The PDK used here is ASAP7 with modified .lib files: the timing, capacitance and power values were changed, while the .lef, .gds and wire RC files are unchanged. All results below are for the modified .lib, and differ from what the original PDK gives.

==> src/rtl/uart_cmd_ctrl.sv <==
// uart_cmd_ctrl: turns received UART command bytes into counter controls (run, clear, mode).
// Define UART_CMD_ECHO_EN to add the 3-byte acknowledgment sequencer and one-deep pending slot.
module uart_cmd_ctrl #(
  parameter logic [7:0] CMD_RUN      = 8'h72,
  parameter logic [7:0] CMD_CLEAR    = 8'h63,
  parameter logic [7:0] CMD_MODE     = 8'h6D,
  parameter int         CASE_INSENS  = 1,
  parameter int         BUSY_TIMEOUT = 16
) (
  input  logic       clk,
  input  logic       rst,
  input  logic [7:0] i_rx_data,
  input  logic       i_rx_done,
  input  logic       i_tx_busy,
  output logic       o_tx_start,
  output logic [7:0] o_tx_data,
  output logic       o_enable,
  output logic       o_clear,
  output logic       o_mode,
  output logic       o_err,
  output logic       o_overrun
);

  localparam logic [7:0] UPPER_OFS = 8'h20;

  logic isRun, isClear, isMode, isValid;
  logic accept, timeoutErr;
  logic enable_q, enable_d, mode_q, mode_d, clear_q, clear_d;
  logic err_q, err_d, overrun_q, overrun_d;

  always_comb begin
    isRun   = (i_rx_data == CMD_RUN)   || ((CASE_INSENS != 0) && (i_rx_data == (CMD_RUN - UPPER_OFS)));
    isClear = (i_rx_data == CMD_CLEAR) || ((CASE_INSENS != 0) && (i_rx_data == (CMD_CLEAR - UPPER_OFS)));
    isMode  = (i_rx_data == CMD_MODE)  || ((CASE_INSENS != 0) && (i_rx_data == (CMD_MODE - UPPER_OFS)));
    isValid = isRun || isClear || isMode;
  end

  always_comb begin
    enable_d  = enable_q ^ (accept && isRun);
    mode_d    = mode_q ^ (accept && isMode);
    clear_d   = accept && isClear;
    err_d     = (accept && !isValid) || timeoutErr;
    overrun_d = i_rx_done && !accept;
  end

  always_ff @(posedge clk) begin
    if (rst) begin
      enable_q  <= 1'b0;
      mode_q    <= 1'b0;
      clear_q   <= 1'b0;
      err_q     <= 1'b0;
      overrun_q <= 1'b0;
    end else begin
      enable_q  <= enable_d;
      mode_q    <= mode_d;
      clear_q   <= clear_d;
      err_q     <= err_d;
      overrun_q <= overrun_d;
    end
  end

  assign o_enable  = enable_q;
  assign o_mode    = mode_q;
  assign o_clear   = clear_q;
  assign o_err     = err_q;
  assign o_overrun = overrun_q;

`ifdef UART_CMD_ECHO_EN
  localparam int               CNT_W      = $clog2(BUSY_TIMEOUT) + 1;
  localparam logic [CNT_W-1:0] CNT_LAST   = CNT_W'(BUSY_TIMEOUT - 2);
  localparam logic [7:0]       CHAR_QMARK = 8'h3F;
  localparam logic [7:0]       CHAR_CR    = 8'h0D;
  localparam logic [7:0]       CHAR_LF    = 8'h0A;

  typedef enum logic [2:0] {IDLE, START, WAIT_HI, WAIT_LO, NEXT} state_t;

  state_t           state_q, state_d;
  logic             slotFull_q, slotFull_d;
  logic [7:0]       slotByte_q, slotByte_d;
  logic [7:0]       head_q, head_d;
  logic [1:0]       idx_q, idx_d;
  logic [CNT_W-1:0] cnt_q, cnt_d;
  logic             slotTake;
  logic [7:0]       curByte;

  // A full slot being drained this cycle can be refilled in the same cycle.
  assign slotTake = (state_q == IDLE) && slotFull_q;
  assign accept   = i_rx_done && (!slotFull_q || slotTake);

  always_comb begin
    slotFull_d = (slotFull_q && !slotTake) || accept;
    slotByte_d = slotByte_q;
    if (accept) begin
      slotByte_d = isValid ? i_rx_data : CHAR_QMARK;
    end
  end

  always_comb begin
    unique case (idx_q)
      2'd0:    curByte = head_q;
      2'd1:    curByte = CHAR_CR;
      default: curByte = CHAR_LF;
    endcase
  end

  always_comb begin
    state_d    = state_q;
    head_d     = head_q;
    idx_d      = idx_q;
    cnt_d      = cnt_q;
    timeoutErr = 1'b0;
    o_tx_start = 1'b0;
    case (state_q)
      IDLE: begin
        if (slotFull_q) begin
          head_d  = slotByte_q;
          idx_d   = 2'd0;
          state_d = START;
        end
      end
      START: begin
        if (!i_tx_busy) begin
          o_tx_start = 1'b1;
          cnt_d      = '0;
          state_d    = WAIT_HI;
        end
      end
      WAIT_HI: begin
        if (i_tx_busy) begin
          state_d = WAIT_LO;
        end else if (cnt_q == CNT_LAST) begin
          // Error pulse lands BUSY_TIMEOUT cycles after the start pulse.
          timeoutErr = 1'b1;
          state_d    = NEXT;
        end else begin
          cnt_d = cnt_q + CNT_W'(1);
        end
      end
      WAIT_LO: begin
        if (!i_tx_busy) begin
          state_d = NEXT;
        end
      end
      NEXT: begin
        if (idx_q == 2'd2) begin
          state_d = IDLE;
        end else begin
          idx_d   = idx_q + 2'd1;
          state_d = START;
        end
      end
      default: state_d = IDLE;
    endcase
    if (rst) begin
      o_tx_start = 1'b0;
    end
  end

  assign o_tx_data = ((state_q == IDLE) || rst) ? 8'h00 : curByte;

  always_ff @(posedge clk) begin
    if (rst) begin
      state_q    <= IDLE;
      slotFull_q <= 1'b0;
      slotByte_q <= 8'h00;
      head_q     <= 8'h00;
      idx_q      <= 2'd0;
      cnt_q      <= '0;
    end else begin
      state_q    <= state_d;
      slotFull_q <= slotFull_d;
      slotByte_q <= slotByte_d;
      head_q     <= head_d;
      idx_q      <= idx_d;
      cnt_q      <= cnt_d;
    end
  end
`else
  logic unusedInputs;

  assign accept       = i_rx_done;
  assign timeoutErr   = 1'b0;
  assign o_tx_start   = 1'b0;
  assign o_tx_data    = 8'h00;
  assign unusedInputs = i_tx_busy ^ (BUSY_TIMEOUT < 2);
`endif

endmodule

==> config.mk <==
export PLATFORM = asap7
export DESIGN_NAME = uart_cmd_ctrl
export DESIGN_NICKNAME = d
export VERILOG_FILES = /design/src/rtl/uart_cmd_ctrl.sv
export SDC_FILE = /design/constraint.sdc
export NUM_CORES = 1
export LEC_CHECK = 0
export BC_NLDM_LIB_FILES = /design/modified/asap7sc7p5t_AO_RVT_FF_nldm_211120.lib /design/modified/asap7sc7p5t_INVBUF_RVT_FF_nldm_220122.lib /design/modified/asap7sc7p5t_OA_RVT_FF_nldm_211120.lib /design/modified/asap7sc7p5t_SIMPLE_RVT_FF_nldm_211120.lib /design/modified/asap7sc7p5t_SEQ_RVT_FF_nldm_220123.lib
export BUFFER_PORTS_ARGS = -buffer_cell BUFx2_ASAP7_75t_R
export CAP_MARGIN = 25
export CORE_MARGIN = 2
export CORE_UTILIZATION = 25
export CORNER = BC
export DETAILED_ROUTE_END_ITERATION = 6
export SYNTH_ARGS = -nofsm -noshare
export SYNTH_HDL_FRONTEND = slang
export SYNTH_SLANG_ARGS = --single-unit
==> constraint.sdc <==
# times in ps, capacitances in fF
create_clock -name clk -period 110 [get_ports clk]
set_input_delay 5.5 -clock clk [delete_from_list [all_inputs] [get_ports clk]]
set_output_delay 5.5 -clock clk [all_outputs]
set_load 10 [all_outputs]
==> asap7_excerpts/config.mk <==
# Some lines of asap7/config.mk
# A value set with ?= is a default, which the design's own settings replace.
export DONT_USE_CELLS          = *x1p*_ASAP7* *xp*_ASAP7*
export DONT_USE_CELLS          += SDF* ICG*
export PLACE_DENSITY ?= 0.60
export MIN_ROUTING_LAYER       ?= M2
export MIN_CLK_ROUTING_LAYER   ?= M4
export MAX_ROUTING_LAYER       ?= M7
==> asap7_excerpts/tech.lef <==
# Some lines of asap7/lef/asap7_tech_1x_201209.lef
LAYER M2
  TYPE ROUTING ;
  DIRECTION HORIZONTAL ;
  WIDTH 0.018 ;
  PITCH 0.045 0.036 ;
END M2
LAYER M3
  TYPE ROUTING ;
  DIRECTION VERTICAL ;
  PITCH 0.036 ;
  WIDTH 0.018 ;
END M3
LAYER M4
  TYPE ROUTING ;
  DIRECTION HORIZONTAL ;
  PITCH 0.048 ;
  WIDTH 0.024 ;
END M4
LAYER M5
  TYPE ROUTING ;
  DIRECTION VERTICAL ;
  PITCH 0.048 ;
  WIDTH 0.024 ;
END M5
LAYER M6
  TYPE ROUTING ;
  DIRECTION HORIZONTAL ;
  PITCH 0.064 ;
  WIDTH 0.032 ;
END M6
LAYER M7
  TYPE ROUTING ;
  DIRECTION VERTICAL ;
  PITCH 0.064 ;
  WIDTH 0.032 ;
  TYPE ROUTING ;
  DIRECTION VERTICAL ;
END M7
# Some lines of asap7/lef/asap7sc7p5t_28_R_1x_220121a.lef
SITE asap7sc7p5t
  CLASS CORE ;
  SIZE 0.054 BY 0.270 ;
END asap7sc7p5t
==> asap7_excerpts/setRC.tcl <==
# Some lines of asap7/setRC.tcl
# Resistance in kohm and capacitance in fF, per um of wire. Final timing uses extracted values instead.
set_layer_rc -layer M2 -resistance 4.62311E-02 -capacitance 1.84542E-01
set_layer_rc -layer M3 -resistance 3.63251E-02 -capacitance 1.53955E-01
set_layer_rc -layer M4 -resistance 2.03083E-02 -capacitance 1.89434E-01
set_layer_rc -layer M5 -resistance 1.93005E-02 -capacitance 1.71593E-01
set_layer_rc -layer M6 -resistance 1.18619E-02 -capacitance 1.76146E-01
set_layer_rc -layer M7 -resistance 1.25311E-02 -capacitance 1.47030E-01
set_wire_rc -signal -resistance 3.23151E-02 -capacitance 1.73323E-01
set_wire_rc -clock -resistance 5.13971E-02 -capacitance 1.44549E-01
==> asap7_excerpts/modified/cells.lib <==
/* Modified .lib (not the original ASAP7 values) */
/* An excerpt, not the whole library; the values are the modified ones that the flow read. It holds,
   for a selection of cell families, the type with the most instances after synthesis of run 1. It
   also covers part of the worst setup path after synthesis of run 1. Some of that path's arcs have
   their delay table, with only the index points near the path's slews and loads. The other tables
   are samples, cut to their first index points. All files have the units and conditions of the
   first. Other cells, attributes and tables are omitted. */
/* /design/modified/asap7sc7p5t_AO_RVT_FF_nldm_211120.lib (modified) */
library (asap7sc7p5t_AO_RVT_FF_nldm_211120) {
  delay_model : table_lookup;
  capacitive_load_unit (1,ff);
  leakage_power_unit : "1pW";
  time_unit : "1ps";
  voltage_unit : "1V";
  input_threshold_pct_fall : 50;
  input_threshold_pct_rise : 50;
  nom_voltage : 0.77;
  output_threshold_pct_fall : 50;
  output_threshold_pct_rise : 50;
  slew_lower_threshold_pct_fall : 10;
  slew_lower_threshold_pct_rise : 10;
  slew_upper_threshold_pct_fall : 90;
  slew_upper_threshold_pct_rise : 90;
  lu_table_template (delay_template_7x7_x1) {
    variable_1 : input_net_transition;
    variable_2 : total_output_net_capacitance;
  }
  cell (AOI211x1_ASAP7_75t_R) {
    area : 0.17496;
    leakage_power () {
      value : 28.6563;
    }
    pin (Y) {
      direction : output;
      function : "(!A1 * !B * !C) + (!A2 * !B * !C)";
      timing () {
        related_pin : "A1";
        timing_sense : negative_unate;
        timing_type : combinational;
        cell_rise (delay_template_7x7_x1) {
          index_1 ("5, 10, 20");
          index_2 ("0.72, 1.44, 2.88");
          values ( \
            "8.37519, 10.7724, 15.5201", \
            "9.28934, 11.6976, 16.4529", \
            "10.6384, 13.2227, 18.0525" \
          );
        }
      }
    }
    pin (A1) {
      direction : input;
      capacitance : 1.15387;
    }
    pin (A2) {
      direction : input;
      capacitance : 1.25622;
    }
    pin (B) {
      direction : input;
      capacitance : 1.22859;
    }
    pin (C) {
      direction : input;
      capacitance : 1.3352;
    }
  }
}
/* /design/modified/asap7sc7p5t_INVBUF_RVT_FF_nldm_220122.lib (modified) */
library (asap7sc7p5t_INVBUF_RVT_FF_nldm_211120) {
  lu_table_template (delay_template_7x7_x1) {
    variable_1 : input_net_transition;
    variable_2 : total_output_net_capacitance;
  }
  power_lut_template (power_template_7x7_x1) {
    variable_1 : input_transition_time;
    variable_2 : total_output_net_capacitance;
  }
  cell (BUFx2_ASAP7_75t_R) {
    area : 0.0729;
    leakage_power () {
      value : 33.9217;
    }
    pin (Y) {
      direction : output;
      function : "A";
      timing () {
        related_pin : "A";
        timing_sense : positive_unate;
        timing_type : combinational;
        cell_rise (delay_template_7x7_x1) {
          index_1 ("5, 10");
          index_2 ("1.44, 2.88, 5.76");
          values ( \
            "11.5497, 13.6312, 17.3222", \
            "12.9375, 15.0137, 18.7069" \
          );
        }
      }
      internal_power () {
        related_pin : "A";
        rise_power (power_template_7x7_x1) {
          index_1 ("5, 10");
          index_2 ("1.44, 2.88, 5.76");
          values ( \
            "0.164474, 0.17198, 0.179946", \
            "0.159551, 0.166087, 0.173671" \
          );
        }
      }
    }
    pin (A) {
      direction : input;
      capacitance : 0.628976;
    }
  }
  cell (INVx1_ASAP7_75t_R) {
    area : 0.04374;
    leakage_power () {
      value : 20.222;
    }
    pin (Y) {
      direction : output;
      function : "!A";
      timing () {
        related_pin : "A";
        timing_sense : negative_unate;
        timing_type : combinational;
        cell_rise (delay_template_7x7_x1) {
          index_1 ("5, 10");
          index_2 ("0.72, 1.44");
          values ( \
            "4.58177, 6.32393", \
            "5.88563, 7.80744" \
          );
        }
      }
    }
    pin (A) {
      direction : input;
      capacitance : 0.704227;
    }
  }
}
/* /design/modified/asap7sc7p5t_OA_RVT_FF_nldm_211120.lib (modified) */
library (asap7sc7p5t_OA_RVT_FF_nldm_211120) {
  lu_table_template (delay_template_7x7_x1) {
    variable_1 : input_net_transition;
    variable_2 : total_output_net_capacitance;
  }
  cell (OA21x2_ASAP7_75t_R) {
    area : 0.10206;
    leakage_power () {
      value : 81.6912;
    }
    pin (Y) {
      direction : output;
      function : "(A1 * B) + (A2 * B)";
      timing () {
        related_pin : "A2";
        timing_sense : positive_unate;
        timing_type : combinational;
        cell_rise (delay_template_7x7_x1) {
          index_1 ("10, 20");
          index_2 ("1.44, 2.88");
          values ( \
            "22.0682, 25.445", \
            "25.694, 29.0621" \
          );
        }
      }
    }
    pin (A1) {
      direction : input;
      capacitance : 0.748212;
    }
    pin (A2) {
      direction : input;
      capacitance : 0.784673;
    }
    pin (B) {
      direction : input;
      capacitance : 0.769948;
    }
  }
}
/* /design/modified/asap7sc7p5t_SIMPLE_RVT_FF_nldm_211120.lib (modified) */
library (asap7sc7p5t_SIMPLE_RVT_FF_nldm_250407) {
  lu_table_template (delay_template_7x7) {
    variable_1 : input_net_transition;
    variable_2 : total_output_net_capacitance;
  }
  power_lut_template (power_template_7x7) {
    variable_1 : input_transition_time;
    variable_2 : total_output_net_capacitance;
  }
  cell (AND3x1_ASAP7_75t_R) {
    area : 0.08748;
    pin (Y) {
      direction : output;
      function : "(A * B * C)";
      timing () {
        related_pin : "A";
        timing_sense : positive_unate;
        timing_type : combinational;
        cell_rise (delay_template_7x7) {
          index_1 ("20, 40");
          index_2 ("0.72, 1.44");
          values ( \
            "21.0374, 23.7988", \
            "24.6554, 27.4445" \
          );
        }
      }
    }
    pin (A) {
      direction : input;
      capacitance : 0.699055;
    }
    pin (B) {
      direction : input;
      capacitance : 0.655318;
    }
    pin (C) {
      direction : input;
      capacitance : 0.690596;
    }
  }
  cell (AND4x2_ASAP7_75t_R) {
    area : 0.11664;
    cell_leakage_power : 28.0592;
    leakage_power () {
      value : 28.0592;
    }
    pin (Y) {
      direction : output;
      function : "(A * B * C * D)";
      internal_power () {
        related_pin : "D";
        rise_power (power_template_7x7) {
          index_1 ("5, 10");
          index_2 ("1.44, 2.88");
          values ( \
            "0.477353, 0.478961", \
            "0.470418, 0.472357" \
          );
        }
      }
    }
    pin (A) {
      direction : input;
      capacitance : 0.702827;
    }
    pin (B) {
      direction : input;
      capacitance : 0.656597;
    }
    pin (C) {
      direction : input;
      capacitance : 0.654163;
    }
    pin (D) {
      direction : input;
      capacitance : 0.673135;
    }
  }
  cell (NAND2x1_ASAP7_75t_R) {
    area : 0.08748;
    cell_leakage_power : 35.0509;
    leakage_power () {
      value : 35.0509;
    }
    pin (Y) {
      direction : output;
      function : "(!A) + (!B)";
      timing () {
        related_pin : "A";
        timing_sense : negative_unate;
        timing_type : combinational;
        cell_rise (delay_template_7x7) {
          index_1 ("5, 10");
          index_2 ("0.72, 1.44, 2.88");
          values ( \
            "8.99573, 11.3184, 15.8332", \
            "10.897, 13.2335, 17.7791" \
          );
        }
      }
    }
    pin (A) {
      direction : input;
      capacitance : 1.43504;
    }
    pin (B) {
      direction : input;
      capacitance : 1.43713;
    }
  }
  cell (NOR2x2_ASAP7_75t_R) {
    area : 0.1458;
    cell_leakage_power : 47.7091;
    leakage_power () {
      value : 47.7091;
    }
    pin (Y) {
      direction : output;
      function : "(!A * !B)";
      timing () {
        related_pin : "A";
        timing_sense : negative_unate;
        timing_type : combinational;
        cell_rise (delay_template_7x7) {
          index_1 ("5, 10, 20");
          index_2 ("1.44, 2.88");
          values ( \
            "9.62988, 12.3486", \
            "11.3244, 14.1378", \
            "13.5126, 16.8778" \
          );
        }
      }
    }
    pin (A) {
      direction : input;
      capacitance : 2.55106;
    }
    pin (B) {
      direction : input;
      capacitance : 2.69416;
    }
  }
  cell (OR2x2_ASAP7_75t_R) {
    area : 0.08748;
    cell_leakage_power : 38.4476;
    leakage_power () {
      value : 38.4476;
    }
    pin (Y) {
      direction : output;
      function : "(A) + (B)";
      timing () {
        related_pin : "A";
        timing_sense : positive_unate;
        timing_type : combinational;
        cell_rise (delay_template_7x7) {
          index_1 ("5, 10, 20");
          index_2 ("1.44, 2.88");
          values ( \
            "14.4265, 16.8054", \
            "16.0028, 18.3755", \
            "18.9738, 21.3464" \
          );
        }
      }
    }
    pin (A) {
      direction : input;
      capacitance : 0.57986;
    }
    pin (B) {
      direction : input;
      capacitance : 0.577762;
    }
  }
  cell (TIELOx1_ASAP7_75t_R) {
    area : 0.04374;
    cell_leakage_power : 0.624966;
    leakage_power () {
      value : 0.624966;
    }
    pin (L) {
      direction : output;
      function : "0";
    }
  }
  cell (XOR2x2_ASAP7_75t_R) {
    area : 0.16038;
    cell_leakage_power : 82.0144;
    leakage_power () {
      value : 82.0144;
    }
    pin (Y) {
      direction : output;
      function : "(A * !B) + (!A * B)";
      timing () {
        related_pin : "A";
        timing_sense : non_unate;
        timing_type : combinational;
        cell_rise (delay_template_7x7) {
          index_1 ("5, 10");
          index_2 ("1.44, 2.88, 5.76");
          values ( \
            "29.808, 33.1441, 38.823", \
            "31.7015, 35.0429, 40.7206" \
          );
        }
      }
    }
    pin (A) {
      direction : input;
      capacitance : 1.48378;
    }
    pin (B) {
      direction : input;
      capacitance : 1.61179;
    }
  }
}
/* /design/modified/asap7sc7p5t_SEQ_RVT_FF_nldm_220123.lib (modified) */
library (asap7sc7p5t_SEQ_RVT_FF_nldm_220123) {
  lu_table_template (delay_template_7x7) {
    variable_1 : input_net_transition;
    variable_2 : total_output_net_capacitance;
  }
  power_lut_template (passive_power_template_7x1) {
    variable_1 : input_transition_time;
  }
  cell (DFFHQNx1_ASAP7_75t_R) {
    area : 0.2916;
    leakage_power () {
      value : 73.842;
    }
    pin (QN) {
      direction : output;
      function : "IQN";
      timing () {
        related_pin : "CLK";
        timing_sense : non_unate;
        timing_type : rising_edge;
        cell_rise (delay_template_7x7) {
          index_1 ("5, 10");
          index_2 ("2.88, 5.76");
          values ( \
            "49.7635, 60.4299", \
            "51.5645, 62.2549" \
          );
        }
      }
    }
    pin (CLK) {
      direction : input;
      capacitance : 0.662953;
      internal_power () {
        when : "(!D * !QN)";
        fall_power (passive_power_template_7x1) {
          index_1 ("5, 10");
          values ( \
            "0.430663, 0.427187" \
          );
        }
      }
    }
    pin (D) {
      direction : input;
      capacitance : 0.789114;
    }
    ff (IQN,IQNN) {
      clocked_on : "CLK";
      next_state : "!D";
    }
  }
}
# results with the modified .lib
== Word-level counts from Yosys, hierarchy flattened ==
Index checks and enable logic that the tools add are counted.
Widths: inputs -> output; s select.

* Equal/unequal tests: 6
* Bitwise logic cells: 2
* Reduce and logical (&&, ||, !) cells: 10

{| class="wikitable"
|+ Operator list
! cell !! count
|-
| $eq 8x7->1 const B || 6
|-
| $logic_or 1x1->1 || 5
|-
| $logic_and 1x1->1 || 4
|-
| $xor 1x1->1 || 2
|-
| $logic_not 1->1 || 1
|}

* Bits in registers: 4
* Bits of input ports: 12
* Output and inout port bits: 14
* Logic and storage cells: 22

== Depth between registers and ports, before layout ==
Gate-level depths: netlist of run 1.

* Depth after elaboration: 6
* Gate-level depth with buffers: 4
* Depth with buffers taken out: 4

== Worst setup path after synthesis of run 1 ==
OpenSTA, ideal clock, no wires.

* Path type: register to register
* Start point: register enable_q, in the netlist o_enable
* End point: register enable_q, in the netlist o_enable
* Library setup time: 18.0 ps
* Arrival: 92.3 ps
* Required time: 92.0 ps
* Setup slack: -0.3 ps
* Cell stages (with the launch flop): 3
* Buffers on the path: 0
* Period minus slack after synthesis: 110.3 ps
* Path through: DFFHQNx1 > AND3x1 > OA21x2

* Word-level cells in the longest chain between the ends: 1

{| class="wikitable"
|+ Ends and longest elaborated chain
! what !! line !! text
|-
| start: declaration || 28 || <nowiki>logic enable_q, enable_d, mode_q, mode_d, clear_q, clear_d;</nowiki>
|-
| start signal: assignment || 54 || <nowiki>enable_q <= enable_d;</nowiki>
|-
| $xor 1x1->1 || 39 || <nowiki>enable_d = enable_q ^ (accept && isRun);</nowiki>
|}

Every way passes these cells.
A chain may end at the register's enable or synchronous reset.

== Final worst setup path of run 1 ==
* Start point: register mode_q, in the netlist o_mode
* End point: output o_mode

{| class="wikitable"
|+ RTL lines
! what !! line !! text
|-
| start: declaration || 28 ||
|-
| start signal: assignment || 55 || <nowiki>mode_q <= mode_d;</nowiki>
|-
| end: declaration || 19 || <nowiki>output logic o_mode,</nowiki>
|}

No word-level cell between the ends.

== Cells and area after synthesis of run 1, for the excerpt's cell types ==
{| class="wikitable"
|+ Instances and area
! library cell !! count !! area of all instances (um2)
|-
| BUFx2 || 10 || 0.729
|-
| INVx1 || 9 || 0.394
|-
| DFFHQNx1 || 4 || 1.166
|-
| AND4x2 || 4 || 0.467
|-
| AOI211x1 || 2 || 0.350
|-
| XOR2x2 || 1 || 0.160
|-
| NOR2x2 || 1 || 0.146
|-
| OA21x2 || 1 || 0.102
|-
| AND3x1 || 1 || 0.087
|-
| NAND2x1 || 1 || 0.087
|-
| OR2x2 || 1 || 0.087
|-
| TIELOx1 || 1 || 0.044
|-
| types not in the excerpt (4) || 5 || 0.539
|-
| all cells || 41 || 4.359
|}

== Slew, load and delay along the worst setup path after synthesis of run 1 ==
OpenSTA, ideal clock, no wires.

* Path type: register to register
* Launch clock arrival: 0.0 ps

{| class="wikitable"
|+ Arc by arc
! library cell !! arc !! transitions !! input slew (ps) !! fanout !! output load (fF) !! arc delay (ps) !! output arrival (ps)
|-
| DFFHQNx1 || CLK -> QN || rise -> rise || 0.0 || 3 || 2.97 || 48.3 || 48.3
|-
| AND3x1 || A -> Y || rise -> rise || 30.9 || 1 || 0.78 || 23.3 || 71.5
|-
| OA21x2 || A2 -> Y || rise -> rise || 10.6 || 1 || 0.79 || 20.7 || 92.3
|}

* Arrival: 92.3 ps
* Required time: 92.0 ps
* Setup slack: -0.3 ps

# results with the modified .lib
==> results of run 1 <==
==> state kept, by name, summed over array words and instances, names as in the netlist <==
register,count
o_enable,1
o_clear,1
o_err,1
o_mode,1
==> logic make-up after synthesis <==
group | after synthesis | share of synthesized area (%)
DFF | 4 | 26.8
other | 1 | 1.00
AOI/OAI and AO/OA | 4 | 13.0
buffers and inverters | 19 | 25.8
xor gates and xnor gates | 1 | 3.68
and+or+nand+nor | 12 | 29.8
==> area by class of cell <==
class	instances	share of cell area [%]
multi-input cells	17	28.7
inverters	9	5.77
repair buffers	24	28.2
flip-flops and latches	4	16.5
well taps	28	11.5
tie cells	10	6.19
clock buffers	3	3.09
==> through the flow <==
stage          hold WS, ps  worst slack, ps
6_report              1.35             2.21
3_3_place_gp          26.2            -4.13
4_1_cts               1.12            0.664
5_1_grt              0.794           -0.859
2_1_floorplan         8.93             1.69
3_5_place_dp          26.6            -5.34
==> where the power goes <==
group / leakage, uW / internal, uW / switching, uW / total, uW
combinational: 0.00145 / 12.3 / 45.2 / 57.5
sequential: 0.000321 / 33.2 / 0.304 / 33.5
clock: 0.0000509 / 26.3 / 25.0 / 51.3
==> worst max-delay path: stages (launching register included) <==
cell and delay (ps):
DFFHQNx1 45, BUFx3 15, INVx2 4, BUFx6f 13
==> per-layer routing <==
metal / part of all wire (%) / track usage [%]
M4: 24 / 3.11
M7: 0 / 0
M3: 34 / 3.00
M5: 5.4 / 1.48
M2: 35 / 3.35
M6: 0 / 0
==> synth_stat cells <==
| master | n |
|---|---|
| AND3x1 | 1 |
| AND3x2 | 1 |
| AND4x1 | 2 |
| AND4x2 | 4 |
| AND5x1 | 1 |
| AOI211x1 | 2 |
| AOI21x1 | 1 |
| BUFx2 | 10 |
| DFFHQNx1 | 4 |
| INVx1 | 9 |
| NAND2x1 | 1 |
| NOR2x2 | 1 |
| OA21x2 | 1 |
| OR2x2 | 1 |
| TIELOx1 | 1 |
| XOR2x2 | 1 |
==> repair_timing <==
item | 4_1_cts | 5_1_grt
pin swaps | 0 | 0
setup endpoints to repair | 2 | 2
endpoints found under the hold margin | 0 | 0
gates resized for setup | 3 | 1
cloned | 0 | 0
setup buffers | 2 | 1
==> worst min-delay path by stage <==
stage / to / slack, ps / depth (start not counted)
2_1_floorplan: o_clear / 9 / 1
3_5_place_dp: o_mode / 27 / 3
4_1_cts: o_mode / 1 / 3
3_3_place_gp: o_mode / 26 / 3
5_1_grt: o_clear / 0.8 / 2
6_report: o_mode / 1 / 3
==> results by group, run 1 <==
Timing
  • Slew HR: 90.2%
  • Max Fclk: 9280 MHz
  • RSZ-0062 raised after global routing: yes
  • Crit path time final: 108 ps
  • Slew Viols, Final: 0
  • Worst Skew: 0 ps
  • Total negative slack: 0 ps
  • Hold Violations, Final: 0
  • Setup Viol. Count Final: 0
  • Crit share post-route: 98.0%
  • Slew @ Worst Pin: 31.5 ps

Layout
  • Ratio of cells with drive above 1 in the final layout: 55.2%
  • Area taken by multi-input logic gates: 2.03 um^2
  • Commonest non-fill, non-tap cell in the layout: BUFx2
  • Nets: 81
  • Register area: 1.17 um^2
  • Finished Layout Cells: 95
  • Most frequent cells in the layout: BUFx2 (14), BUFx3 (12), TIELOx1 (10), INVx1 (8)
  • Fill count: 95
  • N_diodes: 0
  • Final Util: 45.6%
  • Area grow syn2layout: 62.2%
  • Post-route cell area: 7.07 um^2

Logic synthesis
  • Mapped Avg Cell Area: 0.106 um^2
  • Register area share after synthesis: 26.8%
  • Yosys reg bits: 4
  • Unique cell type count in the Yosys netlist: 16
  • Synth top area cells: DFFHQNx1 (27%), BUFx2 (17%), AND4x2 (11%), INVx1 (9.0%), AOI211x1 (8.0%)
  • Mapped Cells: 41
  • Syn Std Cell Area: 4.36 um^2
  • Largest area contributor in the netlist: DFFHQNx1
  • Synth top area share: 26.8%
  • YS warnings: 1

Place
  • Placed Instances: 89
  • Cell Area, Placed: 6.49 um^2
  • DP HPWL: 101 um
  • RePlAce Congestion: 0.478
  • I/O Buffers: 13

Clock tree
  • Hold-fix buffers, CTS: 0
  • Clock transition at the registers of the reported paths: 7 ps
  • CTS Buf Count: 3
  • Clock sink total: 4
  • CTS tree: built
  • Max clock buf depth: 2
  • H-tree depth: 1
  • Root buffer cell: BUFx2
  • Clock latency on the worst-skew pair: 23 ps

Worst setup path
  • Worst Setup SP: o_mode
  • Reg2reg start: o_mode
  • RR Endpoint: o_mode
  • CP Launch Type: flop
  • CP Capture Point: o_mode
  • Reg2Reg Depth: 4
  • Crit end category: output port
  • Flop2flop setup slack: 4 ps
  • CP Data Arrival Time: 102 ps
  • WS Path Type: reg -> out
  • CP Max Fanout: 2
  • WP data required: 105 ps

Power
  • Pwr/cell area: 20100 mW/mm^2
  • VDD IR-drop max: 0.00338 V
  • Power consumption: 142 uW
  • Leak: 0.00182 uW

Routing
  • Drt first pass iters: 2
  • WL final: 112 um
  • Routed vias: 390
  • Post-DRT Antenna Nets: 0
  • Routed len/inst: 1.18 um
  • DRC Markers: 0
  • Initial drt markers: 13
  • Avg Vias per Cell: 4.11
  • M3 routed WL: 38 um
  • M4 wire length: 27 um
  • WL M2: 39 um

Floorplanning
  • Core ar.: 15.5 um^2
  • Die ar.: 66.8 um^2
  • Chip width: 8.18 um
  • IO Pins: 26
  • Row cnt: 14
  • Die Y: 8.18 um
  • Starting Density: 28.1%

GRT
  • Vias in the first global route: 388
  • First-pass GRT wire length: 169 um
  • Aggregate global-route resource usage: 2.13%
  • Gr ovfl total: 0
  • Largest net degree at the start of global routing: 5

Status
  • Run status: finished clean

Min path
  • Hold crit path type: in -> reg
  • Hold Crit Start: rst

Run
  • Max-cap violations: 0
No activity file was read; power rests on OpenSTA's default activity.
==> run 2, diff against run 1 <==
--- a/config.mk
+++ b/config.mk
@@ -11,6 +11,7 @@
 export CORE_MARGIN = 2
 export CORE_UTILIZATION = 25
 export CORNER = BC
+export CTS_CLUSTER_SIZE = 12
 export DETAILED_ROUTE_END_ITERATION = 6
 export SYNTH_ARGS = -nofsm -noshare
 export SYNTH_HDL_FRONTEND = slang
==> constraint.sdc (replaced) <==
# times in ps, capacitances in fF
create_clock -name clk -period 130 [get_ports clk]
set_input_delay 6.5 -clock clk [delete_from_list [all_inputs] [get_ports clk]]
set_output_delay 6.5 -clock clk [all_outputs]
set_load 10 [all_outputs]
# results with the modified .lib
==> results by group, run 2 (synthesis results as in run 1) <==
Status
  • Run status: finished clean

Timing
  • Hold Violations, Final: 0
  • Total negative slack: 0 ps
  • Worst Skew: 0 ps
  • Crit path time final: 114 ps
  • Slew Viols, Final: 0
  • Slew @ Worst Pin: 33.5 ps
  • RSZ-0062 raised after global routing: no
  • Crit share post-route: 87.4%
  • Post-route setup slack: 16.3 ps
  • Setup Viol. Count Final: 0
  • Max Fclk: 8800 MHz
  • Slew HR: 89.5%

Routing
  • Drt first pass iters: 2
  • Post-DRT Antenna Nets: 0
  • Routed vias: 342
  • M3 routed WL: 39 um
  • Routed len/inst: 1.23 um
  • Avg Vias per Cell: 4.07
  • Initial drt markers: 1
  • M4 wire length: 21 um
  • WL M2: 34 um
  • WL final: 103 um
  • DRC Markers: 0

Clock tree
  • CTS tree: built
  • Clock sink total: 4
  • # resized after CTS: 0
  • Clock latency on the worst-skew pair: 23 ps
  • CTS Buf Count: 3
  • H-tree depth: 1
  • Post-CTS Setup Inserts: 0
  • Hold-fix buffers, CTS: 0
  • Root buffer cell: BUFx2
  • Clock transition at the registers of the reported paths: 7 ps
  • Max clock buf depth: 2

Worst setup path
  • Reg2Reg Depth: 2
  • Worst Setup SP: o_enable
  • WP data required: 124 ps
  • Reg2reg start: o_enable
  • CP Max Fanout: 3
  • RR Endpoint: o_enable
  • CP Capture Point: o_enable
  • Flop2flop setup slack: 22 ps
  • CP Launch Type: flop
  • CP Data Arrival Time: 107 ps
  • Crit end category: output port
  • WS Path Type: reg -> out

Place
  • DP Worst Slack: 12.8 ps
  • DP HPWL: 98.5 um
  • I/O Buffers: 13
  • RePlAce Congestion: 0.475
  • Placed Instances: 81

Run
  • Max-cap violations: 0

Power
  • Pwr/cell area: 19300 mW/mm^2
  • VDD IR-drop max: 0.00342 V
  • Leak: 0.00127 uW
  • Power consumption: 116 uW

Floorplanning
  • Die Y: 8.18 um
  • Row cnt: 14
  • Core ar.: 15.5 um^2
  • Chip width: 8.18 um
  • IO Pins: 26
  • Starting Density: 28.1%
  • Die ar.: 66.8 um^2

Layout
  • Area grow syn2layout: 37.8%
  • Ratio of cells with drive above 1 in the final layout: 44.6%
  • N_diodes: 0
  • Commonest non-fill, non-tap cell in the layout: BUFx2
  • Most frequent cells in the layout: BUFx2 (16), TIELOx1 (10), INVx1 (9), AND4x2 (4), DFFHQNx1 (4)
  • Final Util: 38.7%
  • Finished Layout Cells: 84
  • Nets: 70

Min path
  • Hold crit path type: in -> reg

GRT
  • Vias in the first global route: 351
  • Largest net degree at the start of global routing: 5
  • Gr ovfl total: 0
  • First-pass GRT wire length: 166 um
  • Aggregate global-route resource usage: 2.10%
-- run 2: worst max-delay path: stages (launching register included) --
cell and delay, ps:
DFFHQNx1 51, INVx1 9, BUFx2 24
-- run 2: worst min path at each step --
stage,start,to,slack (ps),cells after the start
after global placement,rst,o_mode,27,3
after CTS,rst,o_mode,2,3
final,rst,o_mode,3,3
after global routing,i_rx_data[0],o_clear,2,2
after detailed placement,rst,o_mode,28,3
after floorplan,i_rx_data[0],o_clear,10,1
-- run 2: cell type report --
cell class	instances	area, um^2
Tap cell	28	0.816
Inverter	9	0.394
Clock buffer	3	0.219
Sequential cell	4	1.17
Fill cell	89	9.51
Tie cell	10	0.437
Multi-Input combinational cell	17	2.03
Timing Repair Buffer	13	0.948
-- run 2: through the flow --
| stage | hold slack [ps] | cell area [um^2] |
|---|---|---|
| finish | 2.72 | 6.01 |
| global placement | 27.2 | 5.79 |
| detailed placement | 27.6 | 5.79 |
| CTS | 2.43 | 6.01 |
| global route | 1.98 | 6.01 |
| floorplan | 9.93 | 4.75 |
-- run 2: power breakdown --
part | switching [uW] | internal (uW) | total (uW) | leakage [uW]
Combinational | 37.4 | 7.85 | 45.3 | 0.000896
Clock | 20.2 | 22.2 | 42.5 | 0.0000509
Sequential | 0.304 | 28.1 | 28.4 | 0.000321
Total | 58.0 | 58.2 | 116 | 0.00127
-- run 2: per-layer routing --
metal | global-route usage [%] | share of wire, %
M6 | 0 | 0
M3 | 3.09 | 38
M2 | 3.46 | 33
M4 | 2.56 | 20
M7 | 0 | 0
M5 | 1.60 | 8.7
==> run 3, diff against run 2 <==
--- a/config.mk
+++ b/config.mk
@@ -8,11 +8,11 @@
 export BC_NLDM_LIB_FILES = /design/modified/asap7sc7p5t_AO_RVT_FF_nldm_211120.lib /design/modified/asap7sc7p5t_INVBUF_RVT_FF_nldm_220122.lib /design/modified/asap7sc7p5t_OA_RVT_FF_nldm_211120.lib /design/modified/asap7sc7p5t_SIMPLE_RVT_FF_nldm_211120.lib /design/modified/asap7sc7p5t_SEQ_RVT_FF_nldm_220123.lib
 export BUFFER_PORTS_ARGS = -buffer_cell BUFx2_ASAP7_75t_R
 export CAP_MARGIN = 25
-export CORE_MARGIN = 2
-export CORE_UTILIZATION = 25
+export CORE_AREA = 2 2 6.1 6.3
 export CORNER = BC
 export CTS_CLUSTER_SIZE = 12
 export DETAILED_ROUTE_END_ITERATION = 6
+export DIE_AREA = 0 0 8.1 8.3
 export SYNTH_ARGS = -nofsm -noshare
 export SYNTH_HDL_FRONTEND = slang
 export SYNTH_SLANG_ARGS = --single-unit
# results with the modified .lib
==> results by group, run 3 (synthesis results as in run 1) <==
Power
  • Clock share of power: 36.7%
  • Pwr/cell area: 19200 mW/mm^2
  • VDD IR-drop max: 0.00312 V
  • Cell Int Power: 58.2 uW
  • Sw power: 58.3 uW
  • Logic pwr share: 38.9%
  • Part of the power in registers: 24.4%
  • Leak: 0.00127 uW
  • Switching share of power: 50.0%

Floorplanning
  • Core ar.: 16.2 um^2
  • Die Y: 8.30 um
  • Chip width: 8.10 um
  • Row cnt: 15
  • IO Pins: 26
  • Starting Density: 26.9%
  • Die ar.: 67.2 um^2

Timing
  • Slew Viols, Final: 0
  • Slew @ Worst Pin: 33.2 ps
  • Setup Viol. Count Final: 0
  • RSZ-0062 raised after global routing: no
  • Slew HR: 89.6%
  • Crit share post-route: 87.3%
  • Max Fclk: 8820 MHz
  • Hold Slack: 2.70 ps
  • Crit path time final: 113 ps
  • Post-route setup slack: 16.6 ps
  • Total negative slack: 0 ps
  • Hold Violations, Final: 0
  • Worst Skew: 0 ps

Clock tree
  • Root buffer cell: BUFx2
  • Clock transition at the registers of the reported paths: 7 ps
  • Clock latency on the worst-skew pair: 23 ps
  • Clock sink total: 4
  • Max clock buf depth: 2
  • # resized after CTS: 0
  • Hold-fix buffers, CTS: 0
  • H-tree depth: 1
  • CTS Buf Count: 3
  • CTS tree: built
  • Post-CTS Setup Inserts: 0

Min path
  • Hold crit path type: in -> reg

GRT
  • First-pass GRT wire length: 168 um
  • Aggregate global-route resource usage: 2.09%
  • Vias in the first global route: 360
  • Largest net degree at the start of global routing: 5
  • Gr ovfl total: 0

Layout
  • Commonest non-fill, non-tap cell in the layout: BUFx2
  • Ratio of cells with drive above 1 in the final layout: 44.6%
  • Area grow syn2layout: 39.1%
  • Nets: 70
  • Most frequent cells in the layout: BUFx2 (16), TIELOx1 (10), INVx1 (9), AND4x2 (4), DFFHQNx1 (4)
  • N_diodes: 0

Worst setup path
  • CP Data Arrival Time: 107 ps
  • WP data required: 124 ps
  • CP Launch Type: flop
  • CP Max Fanout: 3
  • WS Path Type: reg -> out
  • Crit end category: output port

Place
  • DP HPWL: 100 um
  • I/O Buffers: 13
  • RePlAce Congestion: 0.473
  • DP Worst Slack: 12.7 ps

Routing
  • Drt first pass iters: 2
  • Routed vias: 338
  • Post-DRT Antenna Nets: 0
  • Routed len/inst: 1.22 um
  • WL final: 105 um
  • DRC Markers: 0
  • Avg Vias per Cell: 3.93
  • Initial drt markers: 11

Run
  • Max-cap violations: 0

Status
  • Run status: finished clean
==> run 3: critical path: stages (launching register included) <==
cell,delay (ps)
DFFHQNx1,50
INVx1,9
BUFx2,24
==> run 3: per-layer routing <==
layer	GRT usage, %	routed length, um
M3	3.20	39
M4	2.22	16
M7	0	0
M2	3.62	37
M6	0	0
M5	1.49	11
==> run 3: cell type report <==
class	count	area (um^2)
clock buffers	3	0.219
fillers	103	10.1
inverters	9	0.394
multi-input cells	17	2.03
flip-flops and latches	4	1.17
well taps	30	0.875
tie cells	10	0.437
repair buffers	13	0.948
==> run 3: final timing paths <==
check / start / end / slack, ps / depth (start not counted)
setup / recovery: o_enable / o_enable / 17 / 2
hold / removal: i_rx_data[0] / o_clear / 3 / 2
setup reg to reg: o_enable / o_enable / 22 / 2
hold reg to reg: o_mode / o_mode / 61 / 2
==> run 3: power groups by stage <==
stage | registers [uW] | logic, uW | clock network (uW)
floorplan | 28.9 | 39.8 | 0
global placement | 28.9 | 44.9 | 0
detailed placement | 29.0 | 45.1 | 0
CTS | 28.4 | 45.1 | 43.7
global route | 28.4 | 47.0 | 46.9
finish | 28.4 | 45.3 | 42.8
==> run 3: through the flow <==
| stage | total power, uW | cell area (um^2) | std cells | utilization, % |
|---|---|---|---|---|
| 6_report | 116 | 6.07 | 86 | 37.5 |
| 3_3_place_gp | 73.9 | 5.85 | 83 | 36.1 |
| 4_1_cts | 117 | 6.07 | 86 | 37.5 |
| 5_1_grt | 122 | 6.07 | 86 | 37.5 |
| 2_1_floorplan | 68.7 | 4.75 | 50 | - |
| 3_5_place_dp | 74.0 | 5.85 | 83 | 36.1 |
